`src/rtl/uart_tx_fifo.sv`:
```
`timescale 1ns/1ps
`default_nettype none
// +-----------------------------------------------------------------------------+
// | Module   : uart_tx_fifo                                                     |
// | Brief    : Byte FIFO feeding a baud-rate serializer (8N1, or 8E1 when       |
// |            UART_TX_PARITY_EN is defined).                                   |
// | Revision : 1.0 - initial release                                            |
// +-----------------------------------------------------------------------------+
module uart_tx_fifo #(
  parameter int DIVISOR    = 217,
  parameter int FIFO_DEPTH = 4,
  parameter int CNT_W      = 16
) (
  input  logic       clk,
  input  logic       rst,
  input  logic [7:0] dataTX,
  input  logic       WR_TX,
  output logic       tx,
  output logic       busy,
  output logic       full,
  output logic       empty,
  output logic       overflow
);

  localparam int                c_ADDR_W   = (FIFO_DEPTH > 1) ? $clog2(FIFO_DEPTH) : 1;
  localparam logic [CNT_W-1:0]  c_BIT_LAST = CNT_W'(DIVISOR - 1);
  localparam logic [c_ADDR_W:0] c_DEPTH    = (c_ADDR_W + 1)'(FIFO_DEPTH);

  typedef enum logic [2:0] {
    S_IDLE   = 3'd0,
    S_START  = 3'd1,
    S_DATA   = 3'd2,
`ifdef UART_TX_PARITY_EN
    S_PARITY = 3'd3,
`endif
    S_STOP   = 3'd4
  } state_t;

  state_t              state_q, state_d;
  logic [CNT_W-1:0]    cnt_q, cnt_d;
  logic [2:0]          idx_q, idx_d;
  logic [7:0]          shift_q, shift_d;
  logic                tx_q, tx_d;
  logic [c_ADDR_W-1:0] rd_ptr_q, rd_ptr_d, wr_ptr_q, wr_ptr_d;
  logic [c_ADDR_W:0]   count_q, count_d;
  logic                full_q, empty_q, busy_q, ovf_q;
  logic [7:0]          mem_q [FIFO_DEPTH];
`ifdef UART_TX_PARITY_EN
  logic                parity_q, parity_d;
`endif

  logic w_wr_acc, w_bit_end, w_pop;

  assign w_wr_acc  = WR_TX && !full_q;
  assign w_bit_end = (cnt_q == c_BIT_LAST);

  always_comb begin
    state_d = state_q;
    cnt_d   = w_bit_end ? '0 : cnt_q + CNT_W'(1);
    idx_d   = idx_q;
    shift_d = shift_q;
    w_pop   = 1'b0;
`ifdef UART_TX_PARITY_EN
    parity_d = parity_q;
`endif
    case (state_q)
      S_IDLE: begin
        cnt_d = '0;
        if (!empty_q) begin
          w_pop   = 1'b1;
          state_d = S_START;
        end
      end
      S_START: begin
        if (w_bit_end) begin
          state_d = S_DATA;
          idx_d   = 3'd0;
        end
      end
      S_DATA: begin
        if (w_bit_end) begin
          shift_d = {1'b0, shift_q[7:1]};
          idx_d   = idx_q + 3'd1;
          if (idx_q == 3'd7) begin
`ifdef UART_TX_PARITY_EN
            state_d = S_PARITY;
`else
            state_d = S_STOP;
`endif
          end
        end
      end
`ifdef UART_TX_PARITY_EN
      S_PARITY: begin
        if (w_bit_end) state_d = S_STOP;
      end
`endif
      S_STOP: begin
        // Chain straight into the next start bit so queued frames leave no idle gap.
        if (w_bit_end) begin
          if (!empty_q) begin
            w_pop   = 1'b1;
            state_d = S_START;
          end else begin
            state_d = S_IDLE;
          end
        end
      end
      default: state_d = S_IDLE;
    endcase

    if (w_pop) begin
      shift_d = mem_q[rd_ptr_q];
`ifdef UART_TX_PARITY_EN
      parity_d = ^mem_q[rd_ptr_q];
`endif
    end

    // The line level is registered from the next state so tx never glitches.
    case (state_d)
      S_START:  tx_d = 1'b0;
      S_DATA:   tx_d = shift_d[0];
`ifdef UART_TX_PARITY_EN
      S_PARITY: tx_d = parity_d;
`endif
      default:  tx_d = 1'b1;
    endcase

    rd_ptr_d = w_pop    ? rd_ptr_q + c_ADDR_W'(1) : rd_ptr_q;
    wr_ptr_d = w_wr_acc ? wr_ptr_q + c_ADDR_W'(1) : wr_ptr_q;
    count_d  = count_q;
    if (w_wr_acc && !w_pop)      count_d = count_q + (c_ADDR_W + 1)'(1);
    else if (!w_wr_acc && w_pop) count_d = count_q - (c_ADDR_W + 1)'(1);
  end

  always_ff @(posedge clk or posedge rst) begin
    if (rst) begin
      state_q  <= S_IDLE;
      cnt_q    <= '0;
      idx_q    <= 3'd0;
      shift_q  <= 8'd0;
      tx_q     <= 1'b1;
      rd_ptr_q <= '0;
      wr_ptr_q <= '0;
      count_q  <= '0;
      full_q   <= 1'b0;
      empty_q  <= 1'b1;
      busy_q   <= 1'b0;
      ovf_q    <= 1'b0;
`ifdef UART_TX_PARITY_EN
      parity_q <= 1'b0;
`endif
    end else begin
      state_q  <= state_d;
      cnt_q    <= cnt_d;
      idx_q    <= idx_d;
      shift_q  <= shift_d;
      tx_q     <= tx_d;
      rd_ptr_q <= rd_ptr_d;
      wr_ptr_q <= wr_ptr_d;
      count_q  <= count_d;
      full_q   <= (count_d == c_DEPTH);
      empty_q  <= (count_d == '0);
      busy_q   <= (state_d != S_IDLE) || (count_d != '0);
      ovf_q    <= WR_TX && full_q;
`ifdef UART_TX_PARITY_EN
      parity_q <= parity_d;
`endif
    end
  end

  // Storage needs no reset: pointers and count alone define what is queued.
  always_ff @(posedge clk) begin
    if (w_wr_acc) mem_q[wr_ptr_q] <= dataTX;
  end

  assign tx       = tx_q;
  assign busy     = busy_q;
  assign full     = full_q;
  assign empty    = empty_q;
  assign overflow = ovf_q;

endmodule
`default_nettype wire

```
`config.mk`:
```
export PLATFORM = asap7
export DESIGN_NAME = uart_tx_fifo
export DESIGN_NICKNAME = d
export VERILOG_FILES = /design/src/rtl/uart_tx_fifo.sv
export SDC_FILE = /design/constraint.sdc
export NUM_CORES = 1
export LEC_CHECK = 0
export BUFFER_PORTS_ARGS = -buffer_cell BUFx2_ASAP7_75t_R
export CAP_MARGIN = 20
export CORE_ASPECT_RATIO = 0.8
export CORE_MARGIN = 0.75
export CORE_UTILIZATION = 60
export CORNER = TC
export CTS_CLUSTER_DIAMETER = 25
export DETAILED_ROUTE_END_ITERATION = 10
export PLACE_DENSITY = 0.8
export SYNTH_ARGS = -nofsm -noshare
export SYNTH_HDL_FRONTEND = slang
export SYNTH_SLANG_ARGS = --single-unit
```
`constraint.sdc`:
```
# times in ps, capacitances in fF
create_clock -name clk -period 700 [get_ports clk]
set_clock_uncertainty 15 [all_clocks]
set_input_delay 140 -clock clk [delete_from_list [all_inputs] [get_ports clk]]
set_output_delay 140 -clock clk [all_outputs]
set_load 1 [all_outputs]
```
==> results of run 1 <==
[cell families after synthesis]
family | Yosys count | share of synthesized area
simple gates | 130 | 0.225
xor+xnor | 14 | 0.0430
other cells | 1 | 0.000837
buf+inv | 60 | 0.0591
compound gates | 92 | 0.189
flops | 74 | 0.483
[worst register-to-register path: cells and delay by family, from the launching register on]
| kind | cells | stage delay [ps] |
|---|---|---|
| AND/OR/NAND/NOR | 5 | 250 |
| flip-flops | 1 | 83 |
| XOR/XNOR | 1 | 37 |
[metal layers]
| layer | vias up | GRT usage |
|---|---|---|
| M7 | - | 0 |
| M6 | 0 | 0 |
| M5 | 0 | 0.0223 |
| M4 | 17 | 0.0273 |
| M3 | 183 | 0.160 |
| M2 | 1899 | 0.226 |
| M1 | 1312 | - |
[cell usage after synthesis]
master / instances
AO21x1: 45
INVx1: 44
NOR2x1: 44
DFFASRHQNx1: 42
DFFHQNx1: 32
NAND2x1: 25
AND3x1: 20
OA211x2: 18
BUFx2: 16
AND2x2: 15
XNOR2x2: 8
OA21x2: 6
OAI21x1: 6
OR3x1: 6
XOR2x2: 6
AND4x1: 5
AND5x1: 4
AO221x1: 4
OR2x2: 4
OR4x1: 4
AO22x1: 3
AOI21x1: 3
AO211x2: 2
AO32x1: 2
OR5x1: 2
AND2x4: 1
AOI211x1: 1
AOI221x1: 1
AOI22x1: 1
TIEHIx1: 1
[area by class of cell]
cell class / count / area (um^2) / area share
multi-input combinational: 236 / 23.9 / 0.416
inverter: 44 / 1.92 / 0.0335
timing repair buffer: 17 / 1.27 / 0.0221
sequential: 74 / 25.3 / 0.440
clock inverter: 5 / 0.335 / 0.00584
tap: 60 / 1.75 / 0.0305
clock buffer: 11 / 1.17 / 0.0203
tie: 42 / 1.84 / 0.0320
[per-stage QoR]
step                      area (um^2)  worst slack (ps)
after floorplan                  54.1               322
after global placement           55.9               313
after detailed placement         55.9               309
after CTS                        57.4               302
after global routing             57.4               294
final                            57.4               301
[report_power, final]
part | internal [mW] | total, mW | switching (mW)
Sequential | 0.192 | 0.237 | 0.0447
Combinational | 0.107 | 0.199 | 0.0913
Clock | 0.0310 | 0.0751 | 0.0441
[sequential cells by signal, summed over array words and instances, names as in the netlist, 2 cells and up]
signal and flops:
state_q 3, cnt_q 16, mem_q 32, rd_ptr_q 2
wr_ptr_q 2, idx_q 3, count_q 3, shift_q 8
[path summary, 6_finish.rpt]
kind / slack (ps) / depth (start not counted) / endpoint
max: 301 / 6 / cnt_q[15]
max in group asynchronous: 472 / 3 / shift_q[1]
min reg2reg: 56 / 2 / mem_q[3][4]
min in group asynchronous: 88 / 2 / cnt_q[7]
max reg2reg: 301 / 6 / cnt_q[15]
min: 56 / 2 / mem_q[3][4]
==> impl_metrics.json, run 1 <==
{
  "outcome": "complete, no violations",
  "routabilityCongestion": 0.569,
  "post-route-period-util": 0.570,
  "critPathLaunchType": "register",
  "mostFrequentLayoutCells": "INVx1, AO21x1, NOR2x1, DFFASRHQNx1, TIEHIx1",
  "p_total_mw": 0.511,
  "crit_fanout": 6,
  "min-delay-start": "mem_q[3][4]",
  "start_util": 0.619,
  "end_kind": "register",
  "root_buffer": "BUFx2",
  "syn_inst": 371,
  "fill_cells": 440,
  "track_usage": 0.0883,
  "die_area_um2": 118,
  "rsz0062_at_grt": "no",
  "io_buffers": 15,
  "post_cts.repair.setup_buffers": 0,
  "first_iter_violations": 72,
  "yosysUniqueCellTypes": 30,
  "routedWlPerCell_um": 1.64,
  "cts_resized": 0,
  "die_w_um": 11.9,
  "fin_setup_tns_ps": 0,
  "clock_latency_ps": 66,
  "synth_top_area_share": 0.305,
  "cp.required_ps": 734,
  "postCtsHoldBufs": 0,
  "synth_area_um2": 52.3,
  "fmax_mhz": 2510,
  "slowest_delay_ps": 83,
  "crit_start": "cnt_q[0]",
  "m3WireLength_um": 370,
  "max-cap-violations": 0,
  "finalSetupViolations": 0,
  "h-tree-depth": 3,
  "irDropWorstVdd_v": 0.00332,
  "clkSinkCount": 74,
  "syn2layout_area_growth_pct": 9.85,
  "leakage_nw": 39.8,
  "crit_chain": "OR5x1 -> OR5x1 -> OR4x1 -> OR3x1 -> XOR2x2 -> AND2x4",
  "crit_buf_inv": 0,
  "placed_cells_incl_taps": 473,
  "yosys_warnings": 1,
  "pin_count": 16,
  "cts-buffers-inserted": 9,
  "wl_m2_um": 343,
  "fin_util": 0.680,
  "wl_m4_um": 70,
  "dr.pass1.iters": 2,
  "synthTopCellsByArea": "DFFASRHQNx1, DFFHQNx1, AO21x1, NOR2x1, NAND2x1",
  "yosys_register_bits": 74,
  "hpwl_um": 575,
  "totalWireLength_um": 800,
  "worst_slew_pin_slew_ps": 156,
  "hp-class": "register to register",
  "drive_gt1_frac": 0.214,
  "path_clk_slew_ps": 38,
  "finalHoldViolCount": 0,
  "drtAntennaViolNets": 0,
  "slew_viol_final": 0,
  "highest_layer": "M5",
  "die_y_um": 9.85,
  "finalCriticalPeriod_ps": 399,
  "clockBufferDepth": 2,
  "cp.arrival_ps": 433,
  "crit_type": "register to register",
  "core_area_um2": 84.4,
  "avgViaCountPerCell": 6.98,
  "synth-seq-area-share": 0.483,
  "num_rows": 30,
  "grt_pass1_wl_um": 1350,
  "fin_cells": 489,
  "routed-via-count": 3411,
  "grt_pass1_vias": 3000,
  "n_antenna_cell": 0,
  "crit_path_top_delay_cell": "DFFASRHQNx1",
  "cp_common_cell": "OR5x1",
  "p_per_area_nw_per_um2": 8900,
  "gr-total-overflow": 0,
  "cts_tree": "done",
  "cpLargestDelayFamily": "simple AND/OR/NAND/NOR gates",
  "grt_max_degree": 35,
  "synth_area_per_cell_um2": 0.141,
  "synth_top_cell_by_area": "DFFASRHQNx1",
  "timing.slew.headroom": 0.512,
  "holdWs_ps": 55.7,
  "drc_errors": 0,
  "nNetsFinal": 435,
  "reg2reg_from": "cnt_q[0]"
}
Note: power is estimated with default switching activity, not from simulation.
==> run 2: changes to the inputs <==
- CORE_UTILIZATION: 60 -> 55
- PLACE_DENSITY: 0.8 -> 0.77
- clock period: 700 -> 330 ps (I/O delays scaled with it)
==> run 2 against run 1 <==
The flow now finishes with violations (setup timing); final cell count is 5.7% higher; non-clock buffer count is 24 higher; global-route usage hardly changed; critical path depth stayed put; sequential power is 110% higher; register-to-register slack worse by 300 ps; combinational power is 130% higher; first-iteration DRC count is 13% lower; clock power is 120% higher; critical endpoint unchanged.
==> impl_metrics.json, run 2 (same netlist as run 1, synthesis figures left out) <==
{
  "finalCriticalPeriod_ps": 333,
  "worst_slack_ps": -3.35,
  "reg_top3": "mem_q: 32 flops, cnt_q: 16 flops, shift_q: 8 flops",
  "pin_count": 16,
  "crit_fanout": 2,
  "r2r_cells": 6,
  "fin_cells": 517,
  "outcome": "finished, violations left",
  "cts_tree": "done",
  "crit_type": "register to register",
  "dr.pass1.iters": 4,
  "grt_pass1_vias": 3182,
  "avgViaCountPerCell": 6.63,
  "post-route-period-util": 1.01,
  "slew_viol_final": 0,
  "drive_gt1_frac": 0.265,
  "start_util": 0.557,
  "cp.arrival_ps": 366,
  "first_iter_violations": 63,
  "cts-buffers-inserted": 9,
  "hp-class": "input pin to asynchronous set/reset pin",
  "grt_max_degree": 43,
  "hpwl_um": 624,
  "routedWlPerCell_um": 1.62,
  "die_w_um": 12.4,
  "critPathLaunchType": "register",
  "grt_pass1_wl_um": 1410,
  "gr-total-overflow": 0,
  "reg2reg_from": "cnt_q[2]",
  "nNetsFinal": 459,
  "r2r_setup_slack_ps": -3,
  "leakage_nw": 44.4,
  "fmax_mhz": 3000,
  "path_clk_slew_ps": 26,
  "p_total_mw": 1.12,
  "clkSinkCount": 74,
  "totalWireLength_um": 838,
  "routabilityCongestion": 0.574,
  "cp.required_ps": 363,
  "max-cap-violations": 0,
  "routed-via-count": 3430,
  "holdWs_ps": 7.45,
  "crit_start": "cnt_q[2]",
  "clock_latency_ps": 64,
  "mostFrequentLayoutCells": "INVx1, NOR2x1, AO21x1, DFFASRHQNx1, TIEHIx1",
  "largest_register_ffs": 32,
  "fin_setup_tns_ps": -3.35,
  "place_ws_ps": -6.68,
  "num_rows": 32,
  "r2r_end": "cnt_q[15]",
  "drc_errors": 0,
  "syn2layout_area_growth_pct": 15.3,
  "timing.slew.headroom": 0.723,
  "rsz0062_at_grt": "yes",
  "h-tree-depth": 3,
  "p_per_area_nw_per_um2": 18600,
  "end_kind": "register",
  "die_y_um": 10.2,
  "core_area_um2": 93.8,
  "largest-register": "mem_q",
  "violations": "setup timing",
  "postCtsHoldBufs": 0,
  "die_area_um2": 127,
  "io_buffers": 15,
  "finalHoldViolCount": 0,
  "irDropWorstVdd_v": 0.00940,
  "root_buffer": "BUFx4",
  "fill_cells": 486,
  "n_antenna_cell": 0,
  "placed_cells_incl_taps": 499,
  "drtAntennaViolNets": 0,
  "clockBufferDepth": 2,
  "finalSetupViolations": 1,
  "worst_slew_pin_slew_ps": 88.6,
  "track_usage": 0.0881
}
-- run 2: where the power goes --
| part | internal [mW] | total, mW | switching [mW] |
|---|---|---|---|
| combinational | 0.251 | 0.461 | 0.210 |
| sequential | 0.409 | 0.495 | 0.0863 |
| clock | 0.0610 | 0.165 | 0.104 |
-- run 2: metrics by stage --
step	utilization	instance area [um^2]
global placement	0.619	58.0
detailed placement	0.619	58.0
global route	0.643	60.3
floorplan	-	54.1
CTS	0.641	60.1
finish	0.643	60.3
-- run 2: routing by layer --
metal	up-vias	wire [um]	GRT usage	part of all wire
M7	-	0	0	0
M5	0	12	0.0194	0.014
M3	182	400	0.169	0.48
M2	1873	336	0.216	0.40
M6	0	0	0	0
M4	15	88	0.0281	0.11
M1	1360	-	-	-
-- run 2: timing repair --
item	CTS	global route
pin swaps	4	4
setup endpoints to repair	12	8
endpoints found under the hold margin	0	0
gates resized for setup	2	1
gates cloned	0	0
setup buffers	1	1
-- run 2: how the worst max path moves through the flow --
| stage | end | slack [ps] | depth (start not counted) |
|---|---|---|---|
| after global routing | cnt_q[15] | -9 | 6 |
| after detailed placement | busy | -7 | 6 |
| final | cnt_q[15] | -3 | 6 |
| after global placement | cnt_q[15] | 2 | 6 |
| after CTS | cnt_q[15] | -3 | 6 |
| after floorplan | cnt_q[15] | -44 | 6 |
-- run 2: area by class of cell --
type	instances	area, um^2	share of cell area
tap	64	1.87	0.0310
clock inverter	7	0.860	0.0143
timing repair buffer	41	3.43	0.0568
inverter	44	1.92	0.0319
tie	42	1.84	0.0305
sequential	74	25.3	0.419
multi-input combinational	236	24.2	0.401
clock buffer	9	0.919	0.0152
-- run 2: critical path, stage by stage, from the launching register on --
cell,delay (ps)
DFFASRHQNx1,67
OR5x1,57
OR5x1,49
OR4x1,41
OR3x1,35
XOR2x2,35
AND2x4,18
==> run 3: changes to the inputs <==
- CORE_UTILIZATION: 55 -> 60
- PLACE_DENSITY: 0.77 -> 0.8
- clock period: 330 -> 328 ps (I/O delays scaled with it)
==> run 3 against run 2 <==
Die area is 7.2% lower; register-to-register slack worse by 3 ps; final cell count up 1.5%; flip-flop and latch count did not move; worst setup slack got worse by 2.7 ps; critical path depth stayed put; sequential share of layout area shrank 0.89 points; largest power group unchanged; clock power up 38%; the flow still finishes with violations (setup timing).
==> impl_metrics.json, run 3 (same netlist as run 1, synthesis figures left out) <==
{
  "slowest_delay_ps": 75,
  "largest_register_ffs": 32,
  "routed-via-count": 3521,
  "n_antenna_cell": 0,
  "root_buffer": "BUFx2",
  "end_kind": "register",
  "timing.slew.headroom": 0.581,
  "clockBufferDepth": 2,
  "drc_errors": 0,
  "drtAntennaViolNets": 0,
  "gr-total-overflow": 0,
  "io_buffers": 15,
  "hp-class": "input pin to register",
  "r2r_end": "cnt_q[15]",
  "cts-buffers-inserted": 9,
  "syn2layout_area_growth_pct": 17.8,
  "core_area_um2": 84.4,
  "crit_chain": "OR5x1 -> OR5x1 -> OR4x1 -> OR3x1 -> XOR2x2 -> AND2x4",
  "finalSetupViolations": 3,
  "nNetsFinal": 471,
  "grt_max_degree": 22,
  "fin_util": 0.730,
  "die_y_um": 9.85,
  "num_rows": 30,
  "first_iter_violations": 136,
  "min-delay-start": "dataTX[3]",
  "cp_common_cell": "OR5x1",
  "reg2reg_from": "cnt_q[0]",
  "clock_latency_ps": 66,
  "reg_top3": "mem_q: 32 flops, cnt_q: 16 flops, shift_q: 8 flops",
  "violations": "setup timing",
  "critPathLaunchType": "register",
  "cp.required_ps": 364,
  "hpwl_um": 626,
  "dr.pass1.iters": 4,
  "drive_gt1_frac": 0.284,
  "outcome": "finished, violations left",
  "crit_type": "register to register",
  "track_usage": 0.0962,
  "largest-register": "mem_q",
  "cp.arrival_ps": 370,
  "avgViaCountPerCell": 6.71,
  "placed_cells_incl_taps": 498,
  "clkSinkCount": 74,
  "cts_tree": "done",
  "totalWireLength_um": 873,
  "irDropWorstVdd_v": 0.00852,
  "pin_count": 16,
  "fill_cells": 424,
  "worst_slew_pin_slew_ps": 134,
  "finalCriticalPeriod_ps": 334,
  "die_area_um2": 118,
  "crit_path_top_delay_cell": "DFFASRHQNx1",
  "max-cap-violations": 0,
  "fmax_mhz": 2990,
  "post-route-period-util": 1.02,
  "start_util": 0.619,
  "path_clk_slew_ps": 39,
  "whs_path_depth": 2,
  "slew_viol_final": 0,
  "die_w_um": 11.9,
  "rsz0062_at_grt": "yes",
  "r2r_cells": 6,
  "h-tree-depth": 3,
  "fin_cells": 525,
  "min_delay_worst_endpoint": "mem_q[1][3]",
  "routabilityCongestion": 0.567,
  "finalHoldViolCount": 0,
  "worst_slack_ps": -6.06,
  "grt_pass1_vias": 3142,
  "crit_fanout": 3,
  "p_per_area_nw_per_um2": 19500,
  "mostFrequentLayoutCells": "INVx1, NOR2x1, AO21x1, DFFASRHQNx1, TIEHIx1",
  "r2r_setup_slack_ps": -6,
  "grt_pass1_wl_um": 1440,
  "leakage_nw": 46.6,
  "routedWlPerCell_um": 1.66
}
## run 3: changes by cell type in the layout (fill, tap and decap cells not counted), sizes merged
cell     change
BUF         +16
INV          -3
CKINVDC      -1
## run 3: stage by stage
step	hold WS, ps	setup TNS, ps	total power [mW]	worst slack (ps)	instance area [um^2]
after floorplan	54.8	-84.2	0.899	-45.9	54.1
after global placement	56.7	0	0.961	1.76	58.1
after detailed placement	56.9	-8.95	0.969	-4.93	58.1
after CTS	0.207	-2.35	1.19	-2.35	60.7
after global routing	1.48	-68.0	1.24	-10.3	61.6
final	4.90	-9.84	1.20	-6.06	61.6
## run 3: worst max-delay path by stage
stage | to | start | cells after the start | slack, ps
3_3_place_gp | cnt_q[15] | cnt_q[1] | 6 | 2
2_1_floorplan | cnt_q[15] | cnt_q[1] | 6 | -46
3_5_place_dp | cnt_q[14] | cnt_q[1] | 7 | -5
6_report | cnt_q[15] | cnt_q[0] | 6 | -6
4_1_cts | cnt_q[15] | cnt_q[1] | 6 | -2
5_1_grt | cnt_q[15] | cnt_q[1] | 6 | -10
## run 3: repair_timing
action                                  4_1_cts  5_1_grt
gates resized for setup                       2        1
hold buffers                                  0        8
setup buffers                                 1        2
pin swaps                                     3        3
endpoints found under the hold margin         0       25
endpoints found under the setup margin       12       12
## run 3: worst max-delay path: cells and delay by family, from the launching register on
family,cells,cell delay [ps]
simple gates,5,193
flops,1,75
xor+xnor,1,36
## run 3: cell type report
type / instances / area [um^2] / share of cell area
Timing Repair Buffer: 53 / 4.30 / 0.0698
Inverter: 44 / 1.92 / 0.0313
Sequential cell: 74 / 25.3 / 0.410
Clock buffer: 13 / 2.08 / 0.0339
Clock inverter: 3 / 0.248 / 0.00402
Multi-Input combinational cell: 236 / 24.2 / 0.393
Tie cell: 42 / 1.84 / 0.0298
Tap cell: 60 / 1.75 / 0.0284
## run 3: power breakdown
| group | switching [mW] | leakage (nW) | internal (mW) | total [mW] |
|---|---|---|---|---|
| clock network | 0.0996 | 3.18 | 0.128 | 0.227 |
| logic | 0.214 | 29.4 | 0.259 | 0.472 |
| registers | 0.0892 | 14.0 | 0.410 | 0.499 |
## run 3: layer usage
metal | routed length, um | track usage | vias to the layer above | share of wire
M7 | 0 | 0 | - | 0
M6 | 0 | 0 | 0 | 0
M5 | 12 | 0.0219 | 0 | 0.014
M4 | 92 | 0.0308 | 21 | 0.11
M3 | 426 | 0.180 | 208 | 0.49
M2 | 342 | 0.241 | 1908 | 0.39
M1 | - | - | 1384 | -
